## config.mk

```make
export PLATFORM = ihp-sg13g2
export DESIGN_NAME = nav_sample_sequencer
export DESIGN_NICKNAME = d
export VERILOG_FILES = /design/src/rtl/nav_sample_sequencer.sv
export SDC_FILE = /design/constraint.sdc
export NUM_CORES = 1
export LEC_CHECK = 0
export CORE_MARGIN = 25
export CORE_UTILIZATION = 62
export DETAILED_ROUTE_END_ITERATION = 12
export DONT_BUFFER_PORTS = 1
export HOLD_SLACK_MARGIN = 0.15
export PLACE_DENSITY = 0.93
export SYNTH_ARGS = -nofsm -noshare
export SYNTH_HDL_FRONTEND = slang
export SYNTH_SLANG_ARGS = --single-unit
```

## constraint.sdc

```tcl
create_clock -name i_clk -period 1.8 [get_ports i_clk]
set_input_delay 0.36 -clock i_clk [delete_from_list [all_inputs] [get_ports i_clk]]
set_output_delay 0.36 -clock i_clk [all_outputs]
set_load 0.05 [all_outputs]
```

## src/rtl/nav_sample_sequencer.sv

```systemverilog
// Data-ready driven read sequencer for the PMOD-NAV IMU: bursts 12 bytes over the
// byte-level SPI engine, packs gyro/accel words and queues timestamped samples.
module nav_sample_sequencer #(
    parameter logic [7:0] START_ADDR = 8'h18,
    parameter int         NBYTES     = 12,
    parameter int         FIFO_DEPTH = 4,
    parameter int         TS_W       = 16
) (
    input  logic            i_clk,
    input  logic            i_rst_n,
    input  logic            i_enable,
    input  logic            i_drdy,
    input  logic            i_ovr_clr,
    output logic            o_spi_req,
    output logic [7:0]      o_spi_tx,
    output logic            o_spi_cs_hold,
    input  logic            i_spi_ack,
    input  logic [7:0]      i_spi_rx,
    output logic            o_smp_valid,
    input  logic            i_smp_ready,
    output logic [95:0]     o_smp_data,
    output logic [TS_W-1:0] o_smp_ts,
    output logic            o_busy,
    output logic            o_overrun
);

    // state  | meaning
    // IDLE   | waiting for a data-ready edge (or a pending one) with enable set
    // CMD    | shifting the read command byte, chip select held
    // DATA   | shifting dummy bytes, capturing returned bytes
    // PUSH   | one cycle: write the sample to the FIFO or drop it
    typedef enum logic [1:0] {S_IDLE, S_CMD, S_DATA, S_PUSH} state_t;

    localparam int AW = $clog2(FIFO_DEPTH);

    state_t            r_state;
    state_t            w_next;
    logic              r_sync1, r_sync2, r_sync3;
    logic              w_drdy_rise;
    logic [TS_W-1:0]   r_ts_cnt;
    logic [TS_W-1:0]   r_ts_cap;
    logic [TS_W-1:0]   r_ts_pend;
    logic              r_pend;
    logic              r_ovr;
    logic [3:0]        r_byte_cnt;
    logic [95:0]       r_smp;
    logic [95:0]       r_fifo_data [FIFO_DEPTH];
    logic [TS_W-1:0]   r_fifo_ts   [FIFO_DEPTH];
    logic [AW:0]       r_wr_ptr, r_rd_ptr;
    logic              w_empty, w_full, w_pop, w_push, w_drop;
    logic              w_start, w_last_byte, w_ovr_set;

    assign w_drdy_rise = r_sync2 & ~r_sync3;
    assign w_last_byte = (r_byte_cnt == 4'(NBYTES - 1));
    assign w_start     = (r_state == S_IDLE) && i_enable && (w_drdy_rise || r_pend);

    assign w_empty = (r_wr_ptr == r_rd_ptr);
    assign w_full  = (r_wr_ptr[AW] != r_rd_ptr[AW]) &&
                     (r_wr_ptr[AW-1:0] == r_rd_ptr[AW-1:0]);
    assign w_pop   = !w_empty && i_smp_ready;
    // A full FIFO still accepts the sample when the head leaves in the same cycle.
    assign w_push  = (r_state == S_PUSH) && (!w_full || w_pop);
    assign w_drop  = (r_state == S_PUSH) && w_full && !w_pop;
    assign w_ovr_set = w_drop || (w_drdy_rise && r_pend);

    assign o_busy      = (r_state != S_IDLE);
    assign o_overrun   = r_ovr;
    assign o_smp_valid = !w_empty;
    assign o_smp_data  = w_empty ? '0 : r_fifo_data[r_rd_ptr[AW-1:0]];
    assign o_smp_ts    = w_empty ? '0 : r_fifo_ts[r_rd_ptr[AW-1:0]];

    always_ff @(posedge i_clk or negedge i_rst_n) begin
        if (!i_rst_n) r_state <= S_IDLE;
        else          r_state <= w_next;
    end

    always_comb begin
        w_next = r_state;
        case (r_state)
            S_IDLE:  if (w_start) w_next = S_CMD;
            S_CMD:   if (i_spi_ack) w_next = S_DATA;
            S_DATA:  if (i_spi_ack && w_last_byte) w_next = S_PUSH;
            S_PUSH:  w_next = S_IDLE;
            default: w_next = S_IDLE;
        endcase
    end

    always_comb begin
        o_spi_req     = 1'b0;
        o_spi_cs_hold = 1'b0;
        o_spi_tx      = 8'h00;
        case (r_state)
            S_CMD: begin
                o_spi_req     = 1'b1;
                o_spi_cs_hold = 1'b1;
                o_spi_tx      = {1'b1, START_ADDR[6:0]};
            end
            S_DATA: begin
                o_spi_req     = 1'b1;
                o_spi_cs_hold = 1'b1;
            end
            default: ;
        endcase
    end

    always_ff @(posedge i_clk or negedge i_rst_n) begin
        if (!i_rst_n) begin
            r_sync1    <= 1'b0;
            r_sync2    <= 1'b0;
            r_sync3    <= 1'b0;
            r_ts_cnt   <= '0;
            r_ts_cap   <= '0;
            r_ts_pend  <= '0;
            r_pend     <= 1'b0;
            r_ovr      <= 1'b0;
            r_byte_cnt <= '0;
            r_smp      <= '0;
            r_wr_ptr   <= '0;
            r_rd_ptr   <= '0;
        end else begin
            r_sync1  <= i_drdy;
            r_sync2  <= r_sync1;
            r_sync3  <= r_sync2;
            r_ts_cnt <= r_ts_cnt + 1'b1;

            if (w_start) begin
                r_ts_cap <= r_pend ? r_ts_pend : r_ts_cnt;
                r_pend   <= 1'b0;
            end else if (w_drdy_rise && o_busy && !r_pend) begin
                r_pend    <= 1'b1;
                r_ts_pend <= r_ts_cnt;
            end

            if (r_state == S_CMD && i_spi_ack) begin
                r_byte_cnt <= '0;
            end else if (r_state == S_DATA && i_spi_ack) begin
                r_smp[{r_byte_cnt, 3'b000} +: 8] <= i_spi_rx;
                if (!w_last_byte) r_byte_cnt <= r_byte_cnt + 1'b1;
            end

            if (w_ovr_set)      r_ovr <= 1'b1;
            else if (i_ovr_clr) r_ovr <= 1'b0;

            if (w_push) r_wr_ptr <= r_wr_ptr + 1'b1;
            if (w_pop)  r_rd_ptr <= r_rd_ptr + 1'b1;
        end
    end

    // Storage needs no reset: contents are only visible while the FIFO is non-empty.
    always_ff @(posedge i_clk) begin
        if (w_push) begin
            r_fifo_data[r_wr_ptr[AW-1:0]] <= r_smp;
            r_fifo_ts[r_wr_ptr[AW-1:0]]   <= r_ts_cap;
        end
    end

endmodule
```

==> results of run 1 <==
flip-flops by register name, indices dropped and copies added, names as in the netlist, 2 cells and up:
register,cells
r_state,2
r_fifo_ts,64
r_byte_cnt,4
r_rd_ptr,3
r_ts_cnt,16
r_ts_cap,16
r_ts_pend,16
r_smp,96
r_wr_ptr,3
r_fifo_data,384
layout make-up:
cell class                 instances  share of cell area [%]
inverter                          13                   0.117
clock buffer                      98                    7.34
clock inverter                     1                 0.00899
multi-input combinational        962                    28.8
timing repair buffer             329                    8.90
antenna                           10                  0.0899
sequential                       609                    49.3
tie                              453                    5.43
kinds of logic (layout without fill, tap and decap cells):
| group | count (synthesis) | after routing |
|---|---|---|
| AO/OA/AOI/OAI | 24 | 24 |
| XOR/XNOR | 25 | 25 |
| buffers and inverters | 286 | 441 |
| flip-flops | 609 | 609 |
| multiplexers | 695 | 695 |
| other | 2 | 463 |
| AND/OR/NAND/NOR | 218 | 218 |
per-layer routing:
layer   part of all wire (%)  wire length, µm  vias up  GRT usage [%]
Metal1                     -                -     7886              -
Metal2                    57            57900     8514           31.2
Metal3                    38            38700      649           15.7
Metal4                   5.4             5570        9          0.640
Metal5                 0.059               60        -              0
cells in the mapped netlist:
| cell | n |
|---|---|
| buf_1 | 170 |
| xor2_1 | 10 |
| nor3_1 | 10 |
| nor4_2 | 1 |
| buf_2 | 49 |
| nand3b_1 | 3 |
| nor2_1 | 11 |
| buf_8 | 35 |
| and4_1 | 1 |
| or4_1 | 1 |
| a21oi_1 | 6 |
| mux4_1 | 112 |
| buf_4 | 10 |
| nand3_1 | 9 |
| nand2_1 | 27 |
| xnor2_1 | 15 |
| a22oi_1 | 3 |
| nand2b_1 | 9 |
| inv_1 | 13 |
| buf_16 | 9 |
| tielo | 1 |
| nor4_1 | 11 |
| and2_1 | 118 |
| nor2b_1 | 7 |
| o21ai_1 | 15 |
| nand4_1 | 8 |
| nor2_2 | 1 |
| or3_1 | 1 |
| tiehi | 1 |
| dfrbpq_1 | 609 |
| mux2_1 | 583 |
power by group:
part           switching, mW  internal, mW  total, mW
sequential              1.76          22.9       24.7
combinational           5.88          8.22       14.1
clock                   4.12          7.91       12.0
layout by cell type (no fill, tap or decap), drive strengths merged:
master | netlist | layout
xor2 | 10 | 10
o21ai | 15 | 15
mux4 | 112 | 112
tiehi | 1 | 448
xnor2 | 15 | 15
inv | 13 | 14
nand4 | 8 | 8
a21oi | 6 | 6
mux2 | 583 | 583
dfrbpq | 609 | 609
nand3 | 9 | 9
nor3 | 10 | 10
buf | 273 | 413
dlygate4sd3 | 0 | 14
nand3b | 3 | 3
nor2 | 12 | 12
or4 | 1 | 1
nand2b | 9 | 9
or3 | 1 | 1
nand2 | 27 | 27
and4 | 1 | 1
tielo | 1 | 5
nor2b | 7 | 7
a22oi | 3 | 3
and2 | 118 | 118
nor4 | 12 | 12
antennanp | 0 | 10
worst max-delay path, stage by stage (launching register included):
cell and delay (ps):
dfrbpq_2 190, xnor2_1 120, buf_1 150, nor4_1 80, nor4_1 260, buf_2 200, buf_1 210, buf_1 250
mux2_1 220
worst min-delay path by stage:
stage	from	end	slack, ps
2_1_floorplan	r_sync1	r_sync2	180
3_3_place_gp	r_sync1	r_sync2	190
3_5_place_dp	r_sync1	r_sync2	190
4_1_cts	i_spi_rx[1]	r_smp[33]	160
5_1_grt	i_spi_rx[5]	r_smp[21]	150
6_report	i_spi_rx[1]	r_smp[65]	180
what timing repair did:
item	CTS	global route
hold endpoints to repair	25	2
resized for setup	62	56
hold buffers	12	2
setup endpoints to repair	113	103
pin swaps	2	13
setup buffers	6	10
==> impl_metrics.csv, run 1 <==
group,metric,value,unit
status,outcome,"finished, violations left",
status,violations,"max-fanout violations, negative setup slack",
timing,rsz0062_at_grt,"true",
synthesis,yosys.area.top_type_share,59.2,%
job,maxCapViolations,0,
timing,max_freq,551,MHz
layout,finalNonFillerCells,2475,
drt,dr.pass1.iters,5,
min_path,hp-class,"input pin to flip-flop",
power,total_power,50.8,mW
timing,setup_viol,1,
global_route,grt_pass1_vias,17700,
floorplanning,dieHeight,335,µm
drt,ant_nets,0,
timing,hold_ws,179,ps
drt,first_iter_violations,1255,
clocking,clk_latency,320,ps
critical_path,start_kind,"flip-flop",
critical_path,startpoint,"r_wr_ptr[2]",
global_route,grt_overflow,0,
clocking,htree_levels,4,
synthesis,yosys.cell_types.count,31,
power,powerDensity,840,nW/µm²
power,p_leak,1880,nW
timing,hold_viol_final,0,
global_route,antenna_found_initial,2,
placed_design,dp_cells,2337,
critical_path,reg2reg_to,"r_fifo_ts[0][13]",
clocking,path_clk_slew,30,ps
clocking,cts-root-buf,"buf_16",
layout,syn_to_final_growth,20.1,%
timing,fin_crit,1810,ps
global_route,grt.total_usage,11.5,%
synthesis,avgSynthCellArea,27.1,µm²
power,ir_drop,16700,µV
drt,viasPerCell,6.89,
layout,multi_input_area,17400,µm²
layout,final_util,75.0,%
global_route,grt_pass1_wl,148,mm
critical_path,arrival,2010,ps
critical_path,r2r_start,"r_wr_ptr[2]",
drt,num_vias,17100,
critical_path,worst-r2r-setup-slack,-10,ps
global_route,grt_max_degree,162,
synthesis,synth_top_area_cell,"dfrbpq_1",
clocking,cts.sinks,609,
critical_path,worstPathMaxFanout,6,
critical_path,crit_type,"flip-flop to flip-flop",
synthesis,synth-xor-area-share,0.720,%
timing,period_share,101,%
synthesis,muxShareOfSynthArea,29.5,%
floorplanning,start_util,62.4,%
timing,finClkSkew,7.31,ps
timing,worst_pin_slew,433,ps
placed_design,port_buffers,0,
synthesis,synth_area_leaders,"dfrbpq_1, mux2_1, mux4_1",
placed_design,dp.final_hpwl,62.0,mm
critical_path,required,2000,ps
synthesis,synth-seq-cells,609,
floorplanning,row_count,75,
synthesis,yosys_warnings,1,
drt,routed_wl,102,mm
floorplanning,core_area,80700,µm²
placed_design,gp_congestion,0.495,
clocking,numCtsBuffers,94,
synthesis,yosys.area_share.simple,3.94,%
synthesis,syn_area,50400,µm²
clocking,cts_tree,"built",
critical_path,cp-end-kind,"flip-flop",
floorplanning,die_w,335,µm
floorplanning,num_io_pins,140,
synthesis,syn_inst,1859,
floorplanning,dieArea,112000,µm²
synthesis,synth_compound_area_share,0.443,%
timing,setup_tns,-14.7,ps
drt,drc_errors,0,
drt,wl_per_cell,41.3,µm
critical_path,cp-endpoint,"r_fifo_ts[0][13]",
placed_design,dpl_cell_area,55000,µm²
timing,setup_ws,-14.7,ps
layout,layout-drive-gt1-share,13.3,%
clocking,cts_max_path_buffers,3,
timing,slew_headroom,82.7,%
layout,regArea,29800,µm²
layout,finalInstanceArea,60500,µm²
layout,fillers,2551,
placed_design,place_ws,165,ps
min_path,worstHoldPathCells,1,
critical_path,r2r.worst_path.cells,8,
synthesis,synth_seq_area_share,59.2,%
floorplanning,taps,0,
timing,slew_violations,0,
timing,drv_fanout,1,
layout,finalNetCount,2477,
synthesis,synth_comb_area_leader,"multiplexers",
No activity file was read; power rests on OpenSTA's default activity.
==> inputs of run 2 (changes only) <==
--- a/config.mk
+++ b/config.mk
@@ -11,6 +11,7 @@
 export DONT_BUFFER_PORTS = 1
 export HOLD_SLACK_MARGIN = 0.15
 export PLACE_DENSITY = 0.93
+export RECOVER_POWER = 50
 export SYNTH_ARGS = -nofsm -noshare
 export SYNTH_HDL_FRONTEND = slang
 export SYNTH_SLANG_ARGS = --single-unit
==> run 2 against run 1 <==
The flow still finishes with violations (max-fanout violations, negative setup slack). Largest cell class unchanged. Power about the same. Global-route usage unchanged. Clock skew about the same. Largest power group unchanged. Non-clock buffer count unchanged. Setup slack improved by 6.7 ps. Wire length about the same. Cell area about the same. Sequential share of layout area about the same. Flip-flop and latch count unchanged. Critical endpoint unchanged. Die area unchanged. Clock power about the same.
==> impl_metrics.csv, run 2 (synthesized netlist as in run 1, its figures left out) <==
group,metric,value,unit
critical_path,crit_type,"flip-flop to flip-flop",
drt,num_vias,17100,
critical_path,arrival,2010,ps
power,p_clk_share,23.7,%
clocking,cts_max_path_buffers,3,
critical_path,worstPathMaxFanout,6,
drt,viasPerCell,6.91,
placed_design,gp_congestion,0.495,
drt,first_iter_violations,1271,
clocking,cts_tree,"built",
power,ir_drop,16700,µV
timing,setup_ws,-8.00,ps
layout,finalNetCount,2477,
timing,slew_headroom,82.6,%
clocking,clk_latency,330,ps
floorplanning,dieArea,112000,µm²
power,switchingPower,11.8,mW
global_route,grt_pass1_vias,17700,
timing,worst_pin_slew,435,ps
power,total_power,50.8,mW
placed_design,dp_cells,2337,
layout,final_common_cell,"dfrbpq_1",
status,violations,"max-fanout violations, negative setup slack",
global_route,grt_pass1_wl,148,mm
global_route,grt_max_degree,162,
drt,dr.pass1.iters,4,
clocking,htree_levels,4,
power,p_seq_share,48.6,%
floorplanning,start_util,62.4,%
critical_path,cp-end-kind,"flip-flop",
timing,slew_violations,0,
min_path,hp-class,"input pin to flip-flop",
global_route,antenna_found_initial,2,
placed_design,dpl_cell_area,55000,µm²
status,outcome,"finished, violations left",
global_route,grt_overflow,0,
critical_path,required,2000,ps
timing,finClkSkew,7.38,ps
critical_path,start_kind,"flip-flop",
layout,finalNonFillerCells,2475,
layout,finalInstanceArea,60500,µm²
floorplanning,num_io_pins,140,
timing,drv_fanout,1,
floorplanning,die_w,335,µm
power,p_leak,1870,nW
timing,rsz0062_at_grt,"true",
clocking,path_clk_slew,30,ps
layout,fillers,2555,
job,maxCapViolations,0,
placed_design,place_ws,165,ps
timing,hold_viol_final,0,
drt,ant_nets,0,
floorplanning,dieHeight,335,µm
drt,wl_per_cell,41.3,µm
clocking,numCtsBuffers,94,
floorplanning,core_area,80700,µm²
timing,setup_viol,1,
timing,period_share,100,%
drt,routed_wl,102,mm
layout,final_util,75.0,%
power,powerDensity,840,nW/µm²
layout,mostFrequentLayoutCells,"dfrbpq_1, mux2_1, tiehi",
power,switching_share,23.1,%
layout,layout-drive-gt1-share,13.2,%
layout,syn_to_final_growth,20.1,%
power,comb_power_share,27.7,%
floorplanning,row_count,75,
clocking,cts.sinks,609,
placed_design,port_buffers,0,
power,internal_power,39.1,mW
timing,fin_crit,1810,ps
global_route,grt.total_usage,11.5,%
placed_design,dp.final_hpwl,62.0,mm
drt,drc_errors,0,
timing,max_freq,553,MHz
floorplanning,taps,0,
clocking,cts-root-buf,"buf_16",
layout,largest_register_ffs,384,
run 2: cell types whose count changed in the layout (fill, tap and decap cells not counted):
cell and delta:
buf_1 +3, buf_2 -2, buf_4 -1, nor2_1 +1, nor2_2 -1
run 2: final timing paths:
check | start | slack [ps] | endpoint | cells past startpoint
setup / recovery | r_wr_ptr[2] | -8 | r_fifo_ts[0][13] | 8
hold / removal | i_spi_rx[4] | 180 | r_smp[4] | 1
setup reg to reg | r_wr_ptr[2] | -8 | r_fifo_ts[0][13] | 8
hold reg to reg | r_sync1 | 190 | r_sync2 | 0
max in group asynchronous | i_rst_n | 1360 | r_ts_cap[2] | 0
min in group asynchronous | i_rst_n | 190 | r_smp[73] | 0
run 2: worst max-delay path: stages, from the launching register on:
cell      delay, ps
dfrbpq_2        190
xnor2_1         120
buf_1           150
nor4_1           80
nor4_1          260
buf_2           200
buf_1           200
buf_1           250
mux2_1          220
run 2: final cells by class:
| type | instances | area [µm²] | area share, % |
|---|---|---|---|
| Inverter | 13 | 70.8 | 0.117 |
| Clock inverter | 1 | 5.44 | 0.00899 |
| Clock buffer | 98 | 4450 | 7.35 |
| Sequential cell | 609 | 29800 | 49.3 |
| Timing Repair Buffer | 329 | 5380 | 8.89 |
| Tie cell | 453 | 3290 | 5.43 |
| Antenna cell | 10 | 54.4 | 0.0899 |
| Multi-Input combinational cell | 962 | 17400 | 28.8 |
run 2: repair_timing:
item | CTS | global route
hold buffers | 12 | 2
gates resized for setup | 62 | 56
setup endpoints to repair | 113 | 103
pin swaps | 2 | 13
setup buffers | 6 | 10
endpoints found under the hold margin | 25 | 2
run 2: power by group through the flow:
| stage | combinational, mW | sequential (mW) | clock [mW] |
|---|---|---|---|
| 2_1_floorplan | 9.76 | 23.6 | 0 |
| 3_3_place_gp | 12.4 | 24.4 | 0 |
| 3_5_place_dp | 12.6 | 24.7 | 0 |
| 4_1_cts | 13.3 | 24.6 | 11.9 |
| 5_1_grt | 14.7 | 25.0 | 12.4 |
| 6_report | 14.1 | 24.7 | 12.0 |
run 2: routing by layer:
layer / wire (µm) / share of wire (%) / track usage, % / up-vias
Metal1: - / - / - / 7888
Metal2: 57700 / 56 / 31.2 / 8519
Metal3: 38800 / 38 / 15.7 / 674
Metal4: 5710 / 5.6 / 0.640 / 10
Metal5: 38 / 0.037 / 0 / -
run 2: stage by stage:
step	hold slack, ps	setup TNS, ps
6_report	179	-8.00
5_1_grt	148	-3460
4_1_cts	156	-8.34
3_5_place_dp	193	0
3_3_place_gp	194	0
2_1_floorplan	184	0
==> inputs of run 3 (changes only) <==
--- a/config.mk
+++ b/config.mk
@@ -6,11 +6,12 @@
 export NUM_CORES = 1
 export LEC_CHECK = 0
 export CORE_MARGIN = 25
-export CORE_UTILIZATION = 62
+export CORE_UTILIZATION = 56
 export DETAILED_ROUTE_END_ITERATION = 12
 export DONT_BUFFER_PORTS = 1
+export GPL_TIMING_DRIVEN = 0
 export HOLD_SLACK_MARGIN = 0.15
-export PLACE_DENSITY = 0.93
+export PLACE_DENSITY = 0.89
 export RECOVER_POWER = 50
 export SYNTH_ARGS = -nofsm -noshare
 export SYNTH_HDL_FRONTEND = slang
==> constraint.sdc (replaced) <==
create_clock -name i_clk -period 1.5 [get_ports i_clk]
set_input_delay 0.3 -clock i_clk [delete_from_list [all_inputs] [get_ports i_clk]]
set_output_delay 0.3 -clock i_clk [all_outputs]
set_load 0.05 [all_outputs]
==> run 3 against run 2 <==
The run still ends with max-fanout violations, negative setup slack unresolved. Core utilization down 3.7 points. Clock power grew 21%. Worst hold slack got worse by 39 ps. Clock-buffer cell count stayed put. Flip-flop and latch count unchanged. Wire length increased by 7.9%. Cell area up 4.0%. Critical endpoint is now o_smp_ts[15].
==> impl_metrics.csv, run 3 (synthesized netlist as in run 1, its figures left out) <==
group,metric,value,unit
status,violations,"max-fanout violations, negative setup slack",
job,maxCapViolations,0,
timing,period_share,125,%
floorplanning,row_count,78,
critical_path,cp-end-kind,"primary output",
critical_path,worstPathMaxFanout,6,
clocking,cts_tree,"built",
critical_path,cp_common_cell,"buf_16",
timing,rsz0062_at_grt,"true",
drt,wl_per_cell,42.6,µm
critical_path,reg2reg_to,"r_fifo_data[0][22]",
critical_path,cp_cell_sequence,"buf_16 -> xor2_1 -> nand3b_1 -> buf_8 -> buf_16 -> buf_16 -> buf_1 -> buf_16 -> and2_2",
power,powerDensity,998,nW/µm²
global_route,grt_pass1_wl,157,mm
power,p_leak,2230,nW
floorplanning,taps,0,
drt,first_iter_violations,1240,
critical_path,r2r_start,"r_state[0]",
critical_path,slowest_delay,210,ps
global_route,grt_pass1_vias,18200,
layout,final_util,71.3,%
drt,num_vias,17400,
timing,setup_viol,591,
timing,worst_pin_slew,688,ps
critical_path,worst-r2r-setup-slack,-240,ps
layout,syn_to_final_growth,25.0,%
critical_path,cp-endpoint,"o_smp_ts[15]",
placed_design,dp.final_hpwl,68.6,mm
critical_path,cp_num_buf_inv,6,
layout,diodes,0,
critical_path,crit_type,"flip-flop to primary output",
status,outcome,"finished, violations left",
placed_design,gp_congestion,0.490,
layout,finalNetCount,2605,
placed_design,port_buffers,0,
critical_path,cp_slowest_cell,"dfrbpq_2",
clocking,htree_levels,4,
critical_path,r2r.worst_path.cells,11,
layout,layout-drive-gt1-share,18.2,%
layout,final_common_cell,"dfrbpq_1",
floorplanning,die_w,350,µm
critical_path,start_kind,"flip-flop",
layout,mostFrequentLayoutCells,"dfrbpq_1, mux2_1, tiehi",
floorplanning,core_area,88300,µm²
floorplanning,dieArea,122000,µm²
clocking,path_clk_slew,30,ps
timing,hold_viol_final,0,
global_route,antenna_found_initial,0,
critical_path,cp.depth,9,
critical_path,critPathTopFamily,"buffers and inverters",
clocking,clk_latency,340,ps
critical_path,required,1200,ps
floorplanning,dieHeight,350,µm
clocking,cts-root-buf,"buf_16",
critical_path,arrival,1570,ps
floorplanning,num_io_pins,140,
critical_path,startpoint,"r_rd_ptr[1]",
timing,max_freq,534,MHz
drt,ant_nets,0,
drt,routed_wl,110,mm
clocking,cts_max_path_buffers,3,
drt,dr.pass1.iters,4,
timing,slew_headroom,72.5,%
layout,largest_register_ffs,384,
min_path,hp-class,"input pin to async pin",
drt,drc_errors,0,
floorplanning,start_util,57.1,%
layout,finalInstanceArea,63000,µm²
global_route,grt.total_usage,11.4,%
timing,setup_ws,-374,ps
timing,fin_crit,1870,ps
drt,viasPerCell,6.72,
timing,slew_violations,0,
power,ir_drop,21600,µV
clocking,numCtsBuffers,94,
timing,finClkSkew,20.5,ps
global_route,grt_max_degree,162,
placed_design,dpl_cell_area,54400,µm²
clocking,cts.sinks,609,
global_route,grt_overflow,0,
timing,drv_fanout,1,
-- run 3: how the worst min path moves through the flow --
stage / from / end / slack (ps)
final: i_rst_n / r_smp[70] / 140
after CTS: i_spi_ack / r_state[1] / 150
after floorplan: r_sync1 / r_sync2 / 180
after detailed placement: r_sync1 / r_sync2 / 180
after global routing: i_spi_ack / r_state[1] / 160
after global placement: r_sync1 / r_sync2 / 190
-- run 3: metal layers --
metal,wire length [µm],part of all wire (%),GRT usage (%),vias up
Metal5,7,0.0063,0,-
Metal1,-,-,-,8144
Metal2,61000,55,30.0,8617
Metal4,6110,5.5,1.15,4
Metal3,43200,39,15.9,661
-- run 3: final cells by class --
type / count / area [µm²]
timing repair buffer: 191 / 4080
clock buffer: 98 / 4450
clock inverter: 1 / 5.44
inverter: 13 / 74.4
multi-input combinational: 962 / 17700
buffer: 266 / 3550
sequential: 609 / 29800
fill: 3073 / 25300
tie: 453 / 3290
-- run 3: power breakdown --
group	internal [mW]	switching, mW
combinational	10.8	8.66
clock	9.49	5.00
sequential	27.5	1.43
total	47.8	15.1
-- run 3: through the flow --
| step | hold slack (ps) | setup WS, ps | TNS (ps) | cells | power (mW) |
|---|---|---|---|---|---|
| 5_1_grt | 161 | -499 | -143330 | 2593 | 64.4 |
| 3_5_place_dp | 184 | -1060 | -306790 | 2418 | 43.6 |
| 2_1_floorplan | 184 | 15.2 | 0 | 2310 | 40.1 |
| 3_3_place_gp | 188 | -280 | -19190 | 2310 | 42.6 |
| 4_1_cts | 152 | -414 | -49400 | 2584 | 61.6 |
| 6_report | 140 | -374 | -97410 | 2593 | 62.9 |
-- run 3: what timing repair did --
action / CTS / global route
setup buffers: 66 / 24
hold buffers: 7 / 0
hold endpoints to repair: 11 / 0
gates resized for setup: 485 / 48
endpoints found under the setup margin: 604 / 572
pin swaps: 28 / 20
cloned: 0 / 0
